<file path="config.mk">
export PLATFORM = asap7
export DESIGN_NAME = wb_port_arbiter
export DESIGN_NICKNAME = d
export VERILOG_FILES = /design/src/rtl/wb_port_arbiter_pkg.sv /design/src/rtl/wb_result_fifo.sv /design/src/rtl/wb_port_arbiter.sv
export SDC_FILE = /design/constraint.sdc
export NUM_CORES = 1
export LEC_CHECK = 0
export ABC_AREA = 1
export BUFFER_PORTS_ARGS = -buffer_cell BUFx2_ASAP7_75t_R
export CAP_MARGIN = 25
export CELL_PAD_IN_SITES_DETAIL_PLACEMENT = 1
export CELL_PAD_IN_SITES_GLOBAL_PLACEMENT = 1
export CORE_MARGIN = 1.5
export CORE_UTILIZATION = 45
export CORNER = WC
export CTS_BUF_LIST = BUFx4_ASAP7_75t_R
export DETAILED_ROUTE_END_ITERATION = 10
export GPL_ROUTABILITY_DRIVEN = 0
export PLACE_DENSITY = 0.93
export SLEW_MARGIN = 25
export SYNTH_ARGS = -nofsm -noshare
export SYNTH_HDL_FRONTEND = slang
export SYNTH_HIERARCHICAL = 1
export SYNTH_MINIMUM_KEEP_SIZE = 0
export SYNTH_SLANG_ARGS = --single-unit
</file>
<file path="constraint.sdc">
# times in ps, capacitances in fF
create_clock -name clk -period 1322 [get_ports clk]
set_clock_uncertainty 20 [all_clocks]
set_input_delay 132.2 -clock clk [delete_from_list [all_inputs] [get_ports clk]]
set_output_delay 132.2 -clock clk [all_outputs]
set_load 10 [all_outputs]
</file>
<file path="src/rtl/wb_port_arbiter_pkg.sv">
// Shared types and constants for the register-file write-port arbiter.
//   XLEN       : data width of write-back values
//   REG_W      : register index width
//   REG_ZERO   : architectural zero register (x0)
//   wb_entry_t : queued multi-cycle result {live, rd, data}
package wb_port_arbiter_pkg;

  localparam int unsigned XLEN  = 32;
  localparam int unsigned REG_W = 5;
  localparam int unsigned NREGS = 32;

  localparam logic [REG_W-1:0] REG_ZERO = 5'd0;

  typedef struct packed {
    logic             live;
    logic [REG_W-1:0] rd;
    logic [XLEN-1:0]  data;
  } wb_entry_t;

endpackage

</file>
<file path="src/rtl/wb_result_fifo.sv">
// Small in-order queue for multi-cycle results waiting for the write port.
//   push_i/push_entry_i : store an entry at the tail (caller guarantees !full_o)
//   pop_i               : drop the head (caller guarantees !empty_o)
//   kill_i/kill_rd_i    : mark every stored live entry with rd == kill_rd_i dead
//   head_o              : oldest stored entry
//   empty_o/full_o      : occupancy flags
//   pend_mask_o         : bit r set while a stored live entry targets r
module wb_result_fifo
  import wb_port_arbiter_pkg::*;
#(
  parameter int unsigned DEPTH = 2
) (
  input  logic             clk,
  input  logic             rst_n,
  input  logic             push_i,
  input  wb_entry_t        push_entry_i,
  input  logic             pop_i,
  input  logic             kill_i,
  input  logic [REG_W-1:0] kill_rd_i,
  output wb_entry_t        head_o,
  output logic             empty_o,
  output logic             full_o,
  output logic [NREGS-1:0] pend_mask_o
);

  localparam int unsigned PTR_W = $clog2(DEPTH);
  localparam int unsigned CNT_W = PTR_W + 1;

  wb_entry_t        mem_q [DEPTH];
  wb_entry_t        mem_d [DEPTH];
  logic [PTR_W-1:0] rptr_q, rptr_d;
  logic [PTR_W-1:0] wptr_q, wptr_d;
  logic [CNT_W-1:0] cnt_q, cnt_d;
  logic [DEPTH-1:0] occ;

  assign empty_o = (cnt_q == '0);
  assign full_o  = (cnt_q == CNT_W'(DEPTH));
  assign head_o  = mem_q[rptr_q];

  // Slot s is occupied when its distance from the read pointer is below the count.
  always_comb begin : occupancy
    occ = '0;
    for (int unsigned s = 0; s < DEPTH; s++) begin
      occ[s] = ({1'b0, PTR_W'(PTR_W'(s) - rptr_q)} < cnt_q);
    end
  end

  // The push slot is always unoccupied, so a same-cycle push is never killed.
  always_comb begin : next_state
    mem_d  = mem_q;
    rptr_d = rptr_q;
    wptr_d = wptr_q;
    cnt_d  = cnt_q + CNT_W'(push_i) - CNT_W'(pop_i);
    if (kill_i) begin
      for (int unsigned s = 0; s < DEPTH; s++) begin
        if (occ[s] && (mem_q[s].rd == kill_rd_i)) begin
          mem_d[s].live = 1'b0;
        end
      end
    end
    if (push_i) begin
      mem_d[wptr_q] = push_entry_i;
      wptr_d        = wptr_q + PTR_W'(1);
    end
    if (pop_i) begin
      rptr_d = rptr_q + PTR_W'(1);
    end
  end

  // Pending mask reflects stored live entries only.
  always_comb begin : pending
    pend_mask_o = '0;
    for (int unsigned s = 0; s < DEPTH; s++) begin
      if (occ[s] && mem_q[s].live) begin
        pend_mask_o[mem_q[s].rd] = 1'b1;
      end
    end
  end

  always_ff @(posedge clk) begin : regs
    if (!rst_n) begin
      for (int unsigned s = 0; s < DEPTH; s++) begin
        mem_q[s] <= '0;
      end
      rptr_q <= '0;
      wptr_q <= '0;
      cnt_q  <= '0;
    end else begin
      for (int unsigned s = 0; s < DEPTH; s++) begin
        mem_q[s] <= mem_d[s];
      end
      rptr_q <= rptr_d;
      wptr_q <= wptr_d;
      cnt_q  <= cnt_d;
    end
  end

endmodule

</file>
<file path="src/rtl/wb_port_arbiter.sv">
// Arbitrates the single register-file write port between the in-order
// write-back path (fixed priority) and queued multi-cycle results.
//   clk, rst_n                      : clock, synchronous active-low reset
//   wb_regwrite/wb_rd/wb_data       : pipeline write-back request
//   mc_valid/mc_rd/mc_data, mc_ready: multi-cycle result handshake
//   pipe_stall                      : one-cycle forced drain, WB must hold
//   rf_we/rf_waddr/rf_wdata         : registered register-file write
//   pend_mask                       : destinations of queued live results
module wb_port_arbiter
  import wb_port_arbiter_pkg::*;
#(
  parameter int unsigned DEPTH        = 2,
  parameter int unsigned STARVE_LIMIT = 4
) (
  input  logic             clk,
  input  logic             rst_n,
  input  logic             wb_regwrite,
  input  logic [REG_W-1:0] wb_rd,
  input  logic [XLEN-1:0]  wb_data,
  input  logic             mc_valid,
  output logic             mc_ready,
  input  logic [REG_W-1:0] mc_rd,
  input  logic [XLEN-1:0]  mc_data,
  output logic             pipe_stall,
  output logic             rf_we,
  output logic [REG_W-1:0] rf_waddr,
  output logic [XLEN-1:0]  rf_wdata,
  output logic [NREGS-1:0] pend_mask
);

  localparam int unsigned          STARVE_W   = $clog2(STARVE_LIMIT + 1);
  localparam logic [STARVE_W-1:0]  STARVE_MAX = STARVE_W'(STARVE_LIMIT);

  logic                pipe_req;
  logic                fifo_push, fifo_pop, head_wr;
  logic                fifo_empty, fifo_full;
  wb_entry_t           fifo_head, push_entry;
  logic [STARVE_W-1:0] starve_q, starve_d;
  logic                pipe_stall_q, pipe_stall_d;
  logic                rf_we_q, rf_we_d;
  logic [REG_W-1:0]    rf_waddr_q, rf_waddr_d;
  logic [XLEN-1:0]     rf_wdata_q, rf_wdata_d;

  assign mc_ready   = !fifo_full;
  assign push_entry = '{live: 1'b1, rd: mc_rd, data: mc_data};

  assign pipe_stall = pipe_stall_q;
  assign rf_we      = rf_we_q;
  assign rf_waddr   = rf_waddr_q;
  assign rf_wdata   = rf_wdata_q;

  // A pipeline write kills older queued results for the same register.
  wb_result_fifo #(
    .DEPTH (DEPTH)
  ) u_fifo (
    .clk          (clk),
    .rst_n        (rst_n),
    .push_i       (fifo_push),
    .push_entry_i (push_entry),
    .pop_i        (fifo_pop),
    .kill_i       (pipe_req),
    .kill_rd_i    (wb_rd),
    .head_o       (fifo_head),
    .empty_o      (fifo_empty),
    .full_o       (fifo_full),
    .pend_mask_o  (pend_mask)
  );

  // Grant: pipeline first (masked while stalled), else pop the head; dead heads retire silently.
  always_comb begin : grant
    pipe_req   = wb_regwrite && (wb_rd != REG_ZERO) && !pipe_stall_q;
    fifo_pop   = !pipe_req && !fifo_empty;
    head_wr    = fifo_pop && fifo_head.live;
    fifo_push  = mc_valid && mc_ready && (mc_rd != REG_ZERO);
    rf_we_d    = pipe_req || head_wr;
    rf_waddr_d = REG_ZERO;
    rf_wdata_d = '0;
    if (pipe_req) begin
      rf_waddr_d = wb_rd;
      rf_wdata_d = wb_data;
    end else if (head_wr) begin
      rf_waddr_d = fifo_head.rd;
      rf_wdata_d = fifo_head.data;
    end
  end

  // Count cycles a live head loses to the pipeline; reaching the limit forces one stall.
  always_comb begin : starvation
    starve_d = starve_q;
    if (fifo_pop || fifo_empty) begin
      starve_d = '0;
    end else if (pipe_req && fifo_head.live && (starve_q != STARVE_MAX)) begin
      starve_d = starve_q + STARVE_W'(1);
    end
    pipe_stall_d = (starve_d == STARVE_MAX) && !pipe_stall_q;
  end

  always_ff @(posedge clk) begin : regs
    if (!rst_n) begin
      starve_q     <= '0;
      pipe_stall_q <= 1'b0;
      rf_we_q      <= 1'b0;
      rf_waddr_q   <= '0;
      rf_wdata_q   <= '0;
    end else begin
      starve_q     <= starve_d;
      pipe_stall_q <= pipe_stall_d;
      rf_we_q      <= rf_we_d;
      rf_waddr_q   <= rf_waddr_d;
      rf_wdata_q   <= rf_wdata_d;
    end
  end

endmodule

</file>
-- After elaboration in Yosys (flattened, before gate mapping)
Index checks and enable logic that the tools add are counted.
- output and inout port bits: 72
- logic and storage cells: 86
- register bits after elaboration: 122
- input port bits: 78
- magnitude comparators: 9
- $add $sub $neg: 7
- equality and inequality tests: 5
- multiplexer cells: 23
- reductions and logical operators: 25
- bitwise gates (word level): 3
- operator list (cell ; number):
    2-to-1 mux 38 bit ; 4
    2-to-1 mux 32 bit ; 4
    bitwise mux 76 bit ; 1
    2-to-1 mux 76 bit ; 1
    demux 38 bit (select 1 bit) ; 1
    OR 32 bit ; 1
    logical AND 1 bit ; 16
    < comparator 5 x 6 -> 1 bit (second input constant) ; 2
    demux 1 bit (select 5 bit) ; 2
    == test 5 bit ; 2
    greater-or-equal comparator 5 x 1 -> 1 bit (second input constant) ; 2
    2-to-1 mux 5 bit ; 2
    nonzero test 5 bit ; 2
    2-to-1 mux 1 bit ; 6
    2-to-1 mux 3 bit ; 2
    greater-or-equal comparator 2 bit (second input constant) ; 2
    zero test 1 bit ; 4
    < comparator 1 x 2 -> 1 bit ; 2
    inverter 1 -> 2 bit ; 2
    adder 3 x 1 -> 3 bit (second input constant) ; 1
    == test 3 bit (second input constant) ; 1
    inequality test 3 bit (second input constant) ; 1
    adder 1 bit (second input constant) ; 2
    adder 2 x 1 -> 2 bit ; 1
    other kinds (6) ; 8

-- Logic depth before layout (Yosys ltp)
Gate-level depths: netlist of run 1.
- word-level depth: 10
- depth in mapped cells: 11
- gate-level depth less buffers: 9

-- Modules after synthesis
The synthesis of run 1 kept the hierarchy.
- by module, submodules not included (module ; cells an instance ; instances ; area each (um^2)):
    wb_result_fifo ; 576 ; 1 ; 73.206
    wb_port_arbiter ; 251 ; 1 ; 33.170

-- Least setup slack after synthesis of run 1
OpenSTA, ideal clock, no wires.
- path type: register -> register
- start: register u_fifo.cnt_q[0]
- end: register u_fifo/mem_q[0] in the netlist's numbering
- path slack: 755.4 ps
- path buffers: 2
- arrival time: 519.8 ps
- stages on the path, launching flop included: 12
- setup time: 26.8 ps
- cells stage by stage: DFFHQNx1 > INVx2 > NOR2x1 > INVx1 > AND3x1 > INVx4 > NOR2x2 > INVx5 > BUFx6f > NAND2x1 > OA211x2 > BUFx6f
- cells in the longest elaborated chain, start to end: 4
- RTL lines (what ; line ; source):
    start: declaration ; wb_result_fifo.sv:33 ; logic [CNT_W-1:0] cnt_q, cnt_d;
    start signal: assignment ; wb_result_fifo.sv:94 ; cnt_q <= cnt_d;
    == test 2 bit ; wb_result_fifo.sv:37 ; assign full_o = (cnt_q == CNT_W'(DEPTH));
    named net fifo_full ; wb_port_arbiter.sv:36 ; logic fifo_empty, fifo_full;
    zero test 1 bit ; wb_port_arbiter.sv:44 ; assign mc_ready = !fifo_full;
    named net mc_ready ; wb_port_arbiter.sv:21 ; output logic mc_ready,
    logical AND 1 bit (2 in series) ; wb_port_arbiter.sv:74 ; fifo_push = mc_valid && mc_ready && (mc_rd != REG_ZERO);
    named net fifo_push ; wb_port_arbiter.sv:35 ; logic fifo_push, fifo_pop, head_wr;
    end signal: indexed assignment ; wb_result_fifo.sv:90 ; mem_q[s] <= mem_d[s];
    end: declaration ; wb_result_fifo.sv:29 ; wb_entry_t mem_q [DEPTH];
The timed path passes the listed nets, and every way through them passes these cells.
A chain may end at the register's enable or synchronous reset.

-- Worst setup path after layout of run 1
- start: register u_fifo.rptr_q
- end: output port pend_mask[18]
- cells in the longest elaborated chain, start to end: 6
- elaborated cells on any way between the ends: 9
- classes of those cells: add/sub: 2; order compare: 2; mux: 2; bitwise: 1; reduce/logical: 2
- RTL lines (what ; line ; source):
    start: declaration ; wb_result_fifo.sv:31 ; logic [PTR_W-1:0] rptr_q, rptr_d;
    start signal: assignment ; wb_result_fifo.sv:92 ; rptr_q <= rptr_d;
    subtractor 1 bit ; wb_result_fifo.sv:44 ; occ[s] = ({1'b0, PTR_W'(PTR_W'(s) - rptr_q)} < cnt_q);
    < comparator 1 x 2 -> 1 bit ; wb_result_fifo.sv:44 ;
    logical AND 1 bit ; wb_result_fifo.sv:74 ; if (occ[s] && mem_q[s].live) begin
    2-to-1 mux 32 bit ; wb_result_fifo.sv:74 ;
    OR 32 bit (no line) ; n/a ;
    2-to-1 mux 32 bit (*) ; wb_result_fifo.sv:74 ;
    end: declaration ; wb_port_arbiter.sv:28 ; output logic [NREGS-1:0] pend_mask
Mark *: on every way between the ends. The rest lies on a longest branch, timed or not.

==> results.yml, run 1 <==
critical_path:
  end_kind: "primary output"
  slowest_stage: "DFFHQNx2"
  setup.worst_path.start: "u_fifo/rptr_q"
  path_cells: "BUFx2 > INVx3 > AOI21x1 > OR4x1 > OAI21x1 > BUFx2"
  rrSetupSlack_ps: 648
  worst_path_most_repeated_cell: "BUFx2"
  crit_type: "reg2out"
  crit_required_ps: 1170
  max_stage_delay_ps: 143
  worst_setup_path_start_kind: "flip-flop"
  arrival_ps: 778
  crit_fanout: 33
  r2r-start: "u_fifo/rptr_q"
clocking:
  clock_latency_ps: 107
  path_clk_slew_ps: 33
  cts_resized: 0
  hold_buffers: 0
  cts.sinks: 122
  postCtsSetupBuffers: 0
  tritoncts: "done"
  clockBufferDepth: 2
  cts_buffers: 17
  cts_root_buf: "BUFx4"
  ctsHtreeMaxLevel: 4
sta:
  tns_ps: 0
  setup_viol: 0
  report.final.slew_viol_count: 0
  worst_slew_pin_slew_ps: 220
  finalCritPeriodShare_pct: 70.4
  period_needed_ps: 930
  slew_headroom_pct: 31.2
  hold_viol: 0
  timing.fmax_ghz: 1.08
  grt_setup_unrepaired: "false"
finish:
  multi_input_area_um2: 55.0
  diodes: 0
  fin_nets: 971
  regArea_um2: 35.6
  area_growth_pct: 6.52
  layout_common_cells: "BUFx2 (156), DFFHQNx1 (121), NAND2x1 (110)"
  nFillCells: 1558
  drive_above_1_share_pct: 38.1
  layout_commonest_cell: "BUFx2"
synthesis:
  ys_warn_count: 33
  syn_avg_cell_area_um2: 0.129
  seq_area_frac_synth_pct: 33.4
  synth_seq_cells: 122
  syn_area_um2: 106
  ys_types: 33
  syn_inst: 827
power:
  vdd_ir_drop_max_mv: 0.923
  cellPowerDensity_nw_per_um2: 2420
  leakagePower_nw: 1340
  p_total_uw: 275
detailed_routing:
  dr.pass1.iters: 4
  dr_wl_m4_um: 142
  routed-wl-m3_um: 1070
  antenna_left: 0
  drc: 0
  drt_iter0_drc: 146
  vias_per_cell: 6.97
  vias: 7095
  wl_m2_um: 872
  wire_per_inst_um: 2.18
  finalWirelength_um: 2220
floorplan:
  start_util_pct: 45.9
  ios: 150
  die_w_um: 18.4
  core_um2: 232
  num_rows: 56
  dieHeight_um: 18.4
  die_area_um2: 338
global_route:
  grt_remaining_overflow: 0
  grt_pass1_wl_um: 3510
  grt_max_degree: 71
  grt_pass1_vias: 6989
  grt_usage_pct: 7.89
min_path:
  hold_class: "in2reg"
  min-delay-start: "wb_data[24]"
placed_design:
  io_buffers: 149
  hpwl_um: 1710
run_status:
  status: "finished clean"
flow_run:
  max_cap_viol_count: 0
-- through the flow --
step | utilization (%) | cell area (um2) | worst slack [ps] | instances | hold WS (ps)
2_1_floorplan | - | 106 | 755 | 828 | 94.1
3_3_place_gp | 47.0 | 109 | 534 | 977 | 99.0
3_5_place_dp | 47.5 | 110 | 518 | 984 | 100
4_1_cts | 48.7 | 113 | 398 | 1016 | 35.3
5_1_grt | 48.9 | 113 | 365 | 1018 | 28.7
6_report | 48.9 | 113 | 392 | 1018 | 38.6
-- synth_stat cells --
library cell | number | area [um2]
DFFHQNx1 | 122 | 35.6
NAND2x1 | 110 | 9.62
AOI21x1 | 77 | 8.98
INVx1 | 72 | 3.15
BUFx2 | 66 | 4.81
OA211x2 | 64 | 7.46
NAND3x1 | 57 | 9.14
AND2x2 | 40 | 3.50
AND3x1 | 36 | 3.15
BUFx6f | 34 | 4.96
NOR2x1 | 30 | 2.62
OAI21x1 | 25 | 2.92
AO21x1 | 23 | 2.01
OA21x2 | 22 | 2.25
BUFx3 | 13 | 1.14
NOR3x1 | 5 | 0.802
BUFx12f | 4 | 1.05
XOR2x2 | 4 | 0.642
INVx2 | 3 | 0.175
NOR2x2 | 3 | 0.437
XNOR2x2 | 3 | 0.481
BUFx4f | 2 | 0.233
OR4x1 | 2 | 0.204
AND2x4 | 1 | 0.146
AOI22x1 | 1 | 0.146
BUFx4 | 1 | 0.102
INVx4 | 1 | 0.0875
INVx5 | 1 | 0.102
NAND2x2 | 1 | 0.146
OR2x2 | 1 | 0.0875
OR3x1 | 1 | 0.0875
OR5x1 | 1 | 0.117
TIEHIx1 | 1 | 0.0437
-- power by group --
group	internal, mW	switching [mW]
sequential	0.104	0.00992
clock	0.0249	0.0305
combinational	0.0426	0.0617
total	0.171	0.102
-- final timing paths --
check	cells past startpoint	endpoint
min	3	rf_wdata[24]
max reg2reg	5	rf_wdata[15]
min reg2reg	3	rf_wdata[8]
max	6	pend_mask[18]
-- cell type report --
class,instances,share of cell area [%]
clock inverter,10,0.553
sequential,122,31.4
clock buffer,22,1.98
inverter,77,3.14
multi-input combinational,507,48.5
timing repair buffer,166,11.5
tap,112,2.88
tie,2,0.0772
-- worst max-delay path, delay by kind of cell (launching register included) --
family / cells / cell delay [ps]
AO/OA/AOI/OAI: 2 / 92
buffers and inverters: 3 / 303
flip-flops: 1 / 143
AND/OR/NAND/NOR: 1 / 112
-- flip-flops by register name, summed over array words and instances, names as in the netlist --
name           count
u_fifo/mem_q      76
rf_wdata          32
rf_waddr           5
starve_q           3
u_fifo/cnt_q       2
pipe_stall         1
rf_we              1
u_fifo/rptr_q      1
u_fifo/wptr_q      1
-- routing by layer --
metal / global-route usage [%] / part of all wire, % / up-vias
M7: 0 / 0 / -
M6: 0 / 0 / 0
M5: 3.28 / 6.2 / 0
M4: 2.75 / 6.4 / 103
M3: 15.8 / 48 / 320
M2: 16.8 / 39 / 3865
M1: - / - / 2807
-- cell families (layout without fill, tap and decap cells) --
group                     count (synthesis)  in the layout  synth area share (%)
xor gates and xnor gates                  7              7                  1.06
and+or+nand+nor                         288            288                  28.3
buffers and inverters                   197            275                  14.9
other                                     1              2                0.0411
DFF                                     122            122                  33.4
AOI/OAI and AO/OA                       212            212                  22.3
Power figures use the tool's default switching activity.
==> run 2: changes to the inputs <==
--- a/config.mk
+++ b/config.mk
@@ -5,18 +5,18 @@
 export SDC_FILE = /design/constraint.sdc
 export NUM_CORES = 1
 export LEC_CHECK = 0
-export ABC_AREA = 1
+export ABC_AREA = 0
 export BUFFER_PORTS_ARGS = -buffer_cell BUFx2_ASAP7_75t_R
 export CAP_MARGIN = 25
 export CELL_PAD_IN_SITES_DETAIL_PLACEMENT = 1
 export CELL_PAD_IN_SITES_GLOBAL_PLACEMENT = 1
 export CORE_MARGIN = 1.5
-export CORE_UTILIZATION = 45
+export CORE_UTILIZATION = 40
 export CORNER = WC
 export CTS_BUF_LIST = BUFx4_ASAP7_75t_R
 export DETAILED_ROUTE_END_ITERATION = 10
 export GPL_ROUTABILITY_DRIVEN = 0
-export PLACE_DENSITY = 0.93
+export PLACE_DENSITY = 0.89
 export SLEW_MARGIN = 25
 export SYNTH_ARGS = -nofsm -noshare
 export SYNTH_HDL_FRONTEND = slang
==> constraint.sdc (replaced) <==
# times in ps, capacitances in fF
create_clock -name clk -period 780 [get_ports clk]
set_clock_uncertainty 20 [all_clocks]
set_input_delay 78 -clock clk [delete_from_list [all_inputs] [get_ports clk]]
set_output_delay 78 -clock clk [all_outputs]
set_load 10 [all_outputs]
==> run 2 against run 1 <==
Against the previous run:
- combinational power rose by 72%
- die area increased by 4.0%
- hold slack worse by 30 ps
- largest cell class unchanged
- largest power group unchanged
- highest routed layer unchanged
==> results.yml, run 2 <==
run_status:
  status: "finished clean"
clocking:
  clockBufferDepth: 2
  cts.sinks: 122
  postCtsSetupBuffers: 0
  cts_buffers: 17
  cts_root_buf: "BUFx4"
  cts_resized: 0
  clock_latency_ps: 110
  hold_buffers: 34
  ctsHtreeMaxLevel: 4
  path_clk_slew_ps: 31
  tritoncts: "done"
power:
  leakagePower_nw: 1330
  power_frac_comb_pct: 38.8
  swShare_pct: 34.6
  clkPwrFrac_pct: 19.4
  seqPwrFrac_pct: 41.9
  power_switching_uw: 162
  cellPowerDensity_nw_per_um2: 4390
  vdd_ir_drop_max_mv: 1.70
  p_int_uw: 304
global_route:
  grtUsagem2_pct: 16.5
  grt_remaining_overflow: 0
  grt_pass1_vias: 6469
  grt-busiest-layer: "M2"
  use_m4_pct: 2.48
  grtUsagem3_pct: 13.8
  grt_usage_pct: 7.31
  grt_max_degree: 72
  grt_pass1_wl_um: 3310
synthesis:
  synth_seq_cells: 122
  yosys-top-cells-area: "DFFHQNx1 (36%), OA211x2 (8.7%), AO32x1 (8.2%)"
  syn_inst: 797
  netlist_top_cells_count: "DFFHQNx1 (122), BUFx2 (93), INVx1 (89)"
  ys_warn_count: 33
  syn_area_um2: 99.1
  async_reset_ff_share_pct: 0
  ys_types: 38
  synth-main-ff-cell: "DFFHQNx1"
  synth_most_common_cell: "DFFHQNx1"
  syn_avg_cell_area_um2: 0.124
  synth_top_area_share_pct: 35.9
  synth_area_leader_cell: "DFFHQNx1"
  seq_area_frac_synth_pct: 35.9
critical_path:
  cp_num_buf_inv: 1
  path_cells: "OA21x2 > NOR2x2 > AND3x2 > AO32x1 > BUFx2"
  max_stage_delay_ps: 176
  end_kind: "primary output"
  slowest_stage: "DFFHQNx3"
  crit_fanout: 30
  crit_required_ps: 682
  crit_type: "reg2out"
  rrSetupSlack_ps: 193
  critPathTopFamily: "flip-flops"
  worst_setup_path_start_kind: "flip-flop"
  arrival_ps: 544
detailed_routing:
  finalWirelength_um: 2210
  antenna_left: 0
  dr.pass1.iters: 4
  wire_per_inst_um: 2.24
  vias: 7066
  drc: 0
  drt_iter0_drc: 193
  vias_per_cell: 7.14
finish:
  fin_nets: 942
  layout_common_cells: "BUFx2 (205), DFFHQNx1 (120), INVx1 (89)"
  area_growth_pct: 7.18
  diodes: 0
  nFillCells: 1549
  largest_reg_flops: 76
  top_register: "u_fifo/mem_q"
  regArea_um2: 35.6
  drive_above_1_share_pct: 49.5
  multi_input_area_um2: 44.2
  final_cells: 990
  layout_commonest_cell: "BUFx2"
floorplan:
  die_area_um2: 351
  start_util_pct: 41.0
  ios: 150
  core_um2: 242
  die_w_um: 18.7
  num_rows: 57
  dieHeight_um: 18.7
placed_design:
  hpwl_um: 1570
  dp_slack_ps: 204
  placed_cells: 902
  io_buffers: 149
sta:
  hold_viol: 0
  setup_viol: 0
  slew_headroom_pct: 32.6
  grt_setup_unrepaired: "false"
  finalCritPeriodShare_pct: 82.3
  timing.fmax_ghz: 1.56
  holdWs_ps: 8.94
  tns_ps: 0
  layout_setup_ws_ps: 138
  worst_slew_pin_slew_ps: 216
  period_needed_ps: 642
  report.final.slew_viol_count: 0
flow_run:
  max_cap_viol_count: 0
min_path:
  hold_class: "in2reg"
run 2: cell types whose count changed in the layout (fill, tap and decap cells not counted), sizes merged, moves of 22 or more:
cell | previous run | this run
AOI21 | 77 | 1
AO32 | 0 | 70
BUF | 188 | 232
NAND2 | 111 | 79
NAND3 | 57 | 0
NOR2 | 33 | 6
OR3 | 1 | 41
OAI21 | 25 | 3
run 2: worst paths after layout:
path                          from               end  cells past startpoint
setup / recovery     u_fifo/rptr_q     pend_mask[26]                      5
hold / removal         wb_data[10]      rf_wdata[10]                      3
setup reg to reg   u_fifo/cnt_q[1]  u_fifo/mem_q[55]                      8
hold reg to reg   u_fifo/mem_q[10]  u_fifo/mem_q[10]                      2
run 2: worst min-delay path: stages:
cell    delay (ps)
BUFx2           23
AO32x1          32
AND2x2          27
run 2: per-layer routing:
layer	routed length, um	vias to the layer above
M7	0	-
M1	-	2756
M4	175	122
M5	132	0
M6	0	0
M2	862	3764
M3	1040	424
run 2: final cells by class:
cell class,count,share of cell area [%]
Clock buffer,19,1.83
Multi-Input combinational cell,415,41.6
Timing Repair Buffer,213,15.2
Clock inverter,12,0.741
Tie cell,2,0.0823
Tap cell,114,3.13
Inverter,93,3.92
Sequential cell,122,33.5
run 2: logic make-up after synthesis:
group / Yosys count / synth area share [%]
compound gates: 195 / 22.4
buf+inv: 259 / 19.5
other cells: 1 / 0.0441
flops: 122 / 35.9
xor+xnor: 14 / 2.35
simple gates: 206 / 19.8
run 2: metrics by stage:
stage | total power, mW | cell area, um2 | utilization [%]
global route | 0.481 | 106 | 43.9
global placement | 0.371 | 98.9 | 40.9
floorplan | 0.375 | 99.2 | -
finish | 0.467 | 106 | 43.9
CTS | 0.462 | 104 | 43.0
detailed placement | 0.373 | 98.9 | 40.9
run 2: power by group through the flow:
stage          logic [mW]  clock network (mW)  registers (mW)
6_report            0.181              0.0903           0.196
4_1_cts             0.175              0.0912           0.196
3_5_place_dp        0.172                   0           0.201
3_3_place_gp        0.170                   0           0.201
5_1_grt             0.188              0.0962           0.197
2_1_floorplan       0.182                   0           0.193
==> run 3: changes to the inputs <==
--- a/config.mk
+++ b/config.mk
@@ -11,12 +11,12 @@
 export CELL_PAD_IN_SITES_DETAIL_PLACEMENT = 1
 export CELL_PAD_IN_SITES_GLOBAL_PLACEMENT = 1
 export CORE_MARGIN = 1.5
-export CORE_UTILIZATION = 40
+export CORE_UTILIZATION = 45
 export CORNER = WC
 export CTS_BUF_LIST = BUFx4_ASAP7_75t_R
 export DETAILED_ROUTE_END_ITERATION = 10
 export GPL_ROUTABILITY_DRIVEN = 0
-export PLACE_DENSITY = 0.89
+export PLACE_DENSITY = 0.94
 export SLEW_MARGIN = 25
 export SYNTH_ARGS = -nofsm -noshare
 export SYNTH_HDL_FRONTEND = slang
==> constraint.sdc (replaced) <==
# times in ps, capacitances in fF
create_clock -name clk -period 630 [get_ports clk]
set_clock_uncertainty 20 [all_clocks]
set_input_delay 63 -clock clk [delete_from_list [all_inputs] [get_ports clk]]
set_output_delay 63 -clock clk [all_outputs]
set_load 10 [all_outputs]
==> run 3 against run 2 <==
Against the previous run:
- via count increased by 6.3%
- cell count increased by 1.1%
- register-to-register slack got worse by 120 ps
- utilization increased by 5.8 points
- critical endpoint is now pend_mask[1]
- largest power group unchanged
==> results.yml, run 3 (synthesized netlist as in run 2, its figures left out) <==
run_status:
  status: "finished clean"
critical_path:
  arrival_ps: 514
  crit_fanout: 17
  worst_setup_path_start_kind: "flip-flop"
  path_cells: "OA21x2 > NOR2x2 > AND3x2 > AO32x1 > BUFx2"
  max_stage_delay_ps: 153
  crit_required_ps: 547
  slowest_stage: "DFFHQNx3"
  end_kind: "primary output"
  r2r_cells: 8
  setup.worst_path.start: "u_fifo/rptr_q"
  crit_type: "reg2out"
  r2r-start: "u_fifo/cnt_q[1]"
clocking:
  path_clk_slew_ps: 31
  clockBufferDepth: 2
  cts.sinks: 122
  clock_latency_ps: 110
  tritoncts: "done"
  cts_root_buf: "BUFx4"
  ctsHtreeMaxLevel: 4
  cts_buffers: 17
finish:
  drive_above_1_share_pct: 50.5
  layout_common_cells: "BUFx2 (223), DFFHQNx1 (120), INVx1 (89)"
  final_cells: 1001
  fin_nets: 959
  top_register: "u_fifo/mem_q"
  diodes: 0
  area_growth_pct: 8.18
  layout_commonest_cell: "BUFx2"
  largest_reg_flops: 76
placed_design:
  io_buffers: 149
  placed_cells: 898
  hpwl_um: 1570
sta:
  finalCritPeriodShare_pct: 94.7
  slew_headroom_pct: 37.9
  timing.fmax_ghz: 1.68
  period_needed_ps: 597
  grt_setup_unrepaired: "false"
  hold_viol: 0
  worst_slew_pin_slew_ps: 199
  tns_ps: 0
  report.final.slew_viol_count: 0
  setup_viol: 0
min_path:
  min-delay-start: "mc_data[1]"
  hold_class: "in2reg"
  hold-path-cell-count: 3
global_route:
  grt_pass1_vias: 7018
  grt_max_degree: 77
  grt_usage_pct: 9.02
  grt_pass1_wl_um: 3710
  grt_remaining_overflow: 0
power:
  vdd_ir_drop_max_mv: 1.84
  cellPowerDensity_nw_per_um2: 5440
  leakagePower_nw: 1340
floorplan:
  die_area_um2: 318
  dieHeight_um: 17.8
  start_util_pct: 46.0
  ios: 150
  die_w_um: 17.8
  core_um2: 216
  num_rows: 54
detailed_routing:
  finalWirelength_um: 2450
  drc: 0
  vias: 7510
  wire_per_inst_um: 2.45
  antenna_left: 0
  vias_per_cell: 7.50
  drt_iter0_drc: 171
  dr.pass1.iters: 4
flow_run:
  max_cap_viol_count: 0
## run 3: path summary, 6_finish.rpt
| kind | endpoint | slack [ps] |
|---|---|---|
| hold / removal | u_fifo/mem_q[39] | 11 |
| setup / recovery | pend_mask[1] | 33 |
| setup reg to reg | u_fifo/mem_q[20] | 74 |
| hold reg to reg | u_fifo/mem_q[24] | 94 |
## run 3: final cells by class
cell class	instances	area, um2
sequential	122	35.6
timing repair buffer	230	17.2
fill	1467	108
tie	2	0.0875
multi-input combinational	415	44.2
clock buffer	20	2.04
inverter	93	4.17
clock inverter	11	0.714
tap	108	3.15
## run 3: what timing repair did
item | 4_1_cts | 5_1_grt
gates resized for setup | 0 | 0
hold endpoints to repair | 69 | 1
endpoints found under the setup margin | 0 | 0
hold buffers | 69 | 1
setup buffers | 0 | 0
## run 3: power by group
group / internal (mW) / switching [mW] / total, mW
sequential: 0.219 / 0.0209 / 0.240
clock: 0.0485 / 0.0661 / 0.115
combinational: 0.110 / 0.118 / 0.229
## run 3: layer usage
| metal | wire (um) | track usage [%] | vias up |
|---|---|---|---|
| M1 | - | - | 2793 |
| M2 | 861 | 18.9 | 4028 |
| M3 | 1260 | 19.2 | 568 |
| M4 | 218 | 2.46 | 119 |
| M5 | 111 | 3.19 | 2 |
| M6 | 0 | 0 | 0 |
| M7 | 0 | 0 | - |
## run 3: critical path: cells and delay by family, from the launching register on
family          cells  cell delay (ps)
compound gates      2              107
buf+inv             1               59
flops               1              153
simple gates        2               85
## run 3: stage by stage
stage | instance area, um2 | power [mW] | hold slack (ps) | worst slack [ps] | util (%)
after floorplan | 99.2 | 0.464 | 77.3 | 48.3 | -
after global placement | 99.0 | 0.459 | 93.3 | 98.0 | 45.9
after detailed placement | 99.0 | 0.462 | 94.1 | 87.3 | 45.9
after CTS | 107 | 0.577 | 5.42 | 31.7 | 49.5
after global routing | 107 | 0.601 | 1.58 | 14.7 | 49.7
final | 107 | 0.584 | 10.7 | 33.3 | 49.7
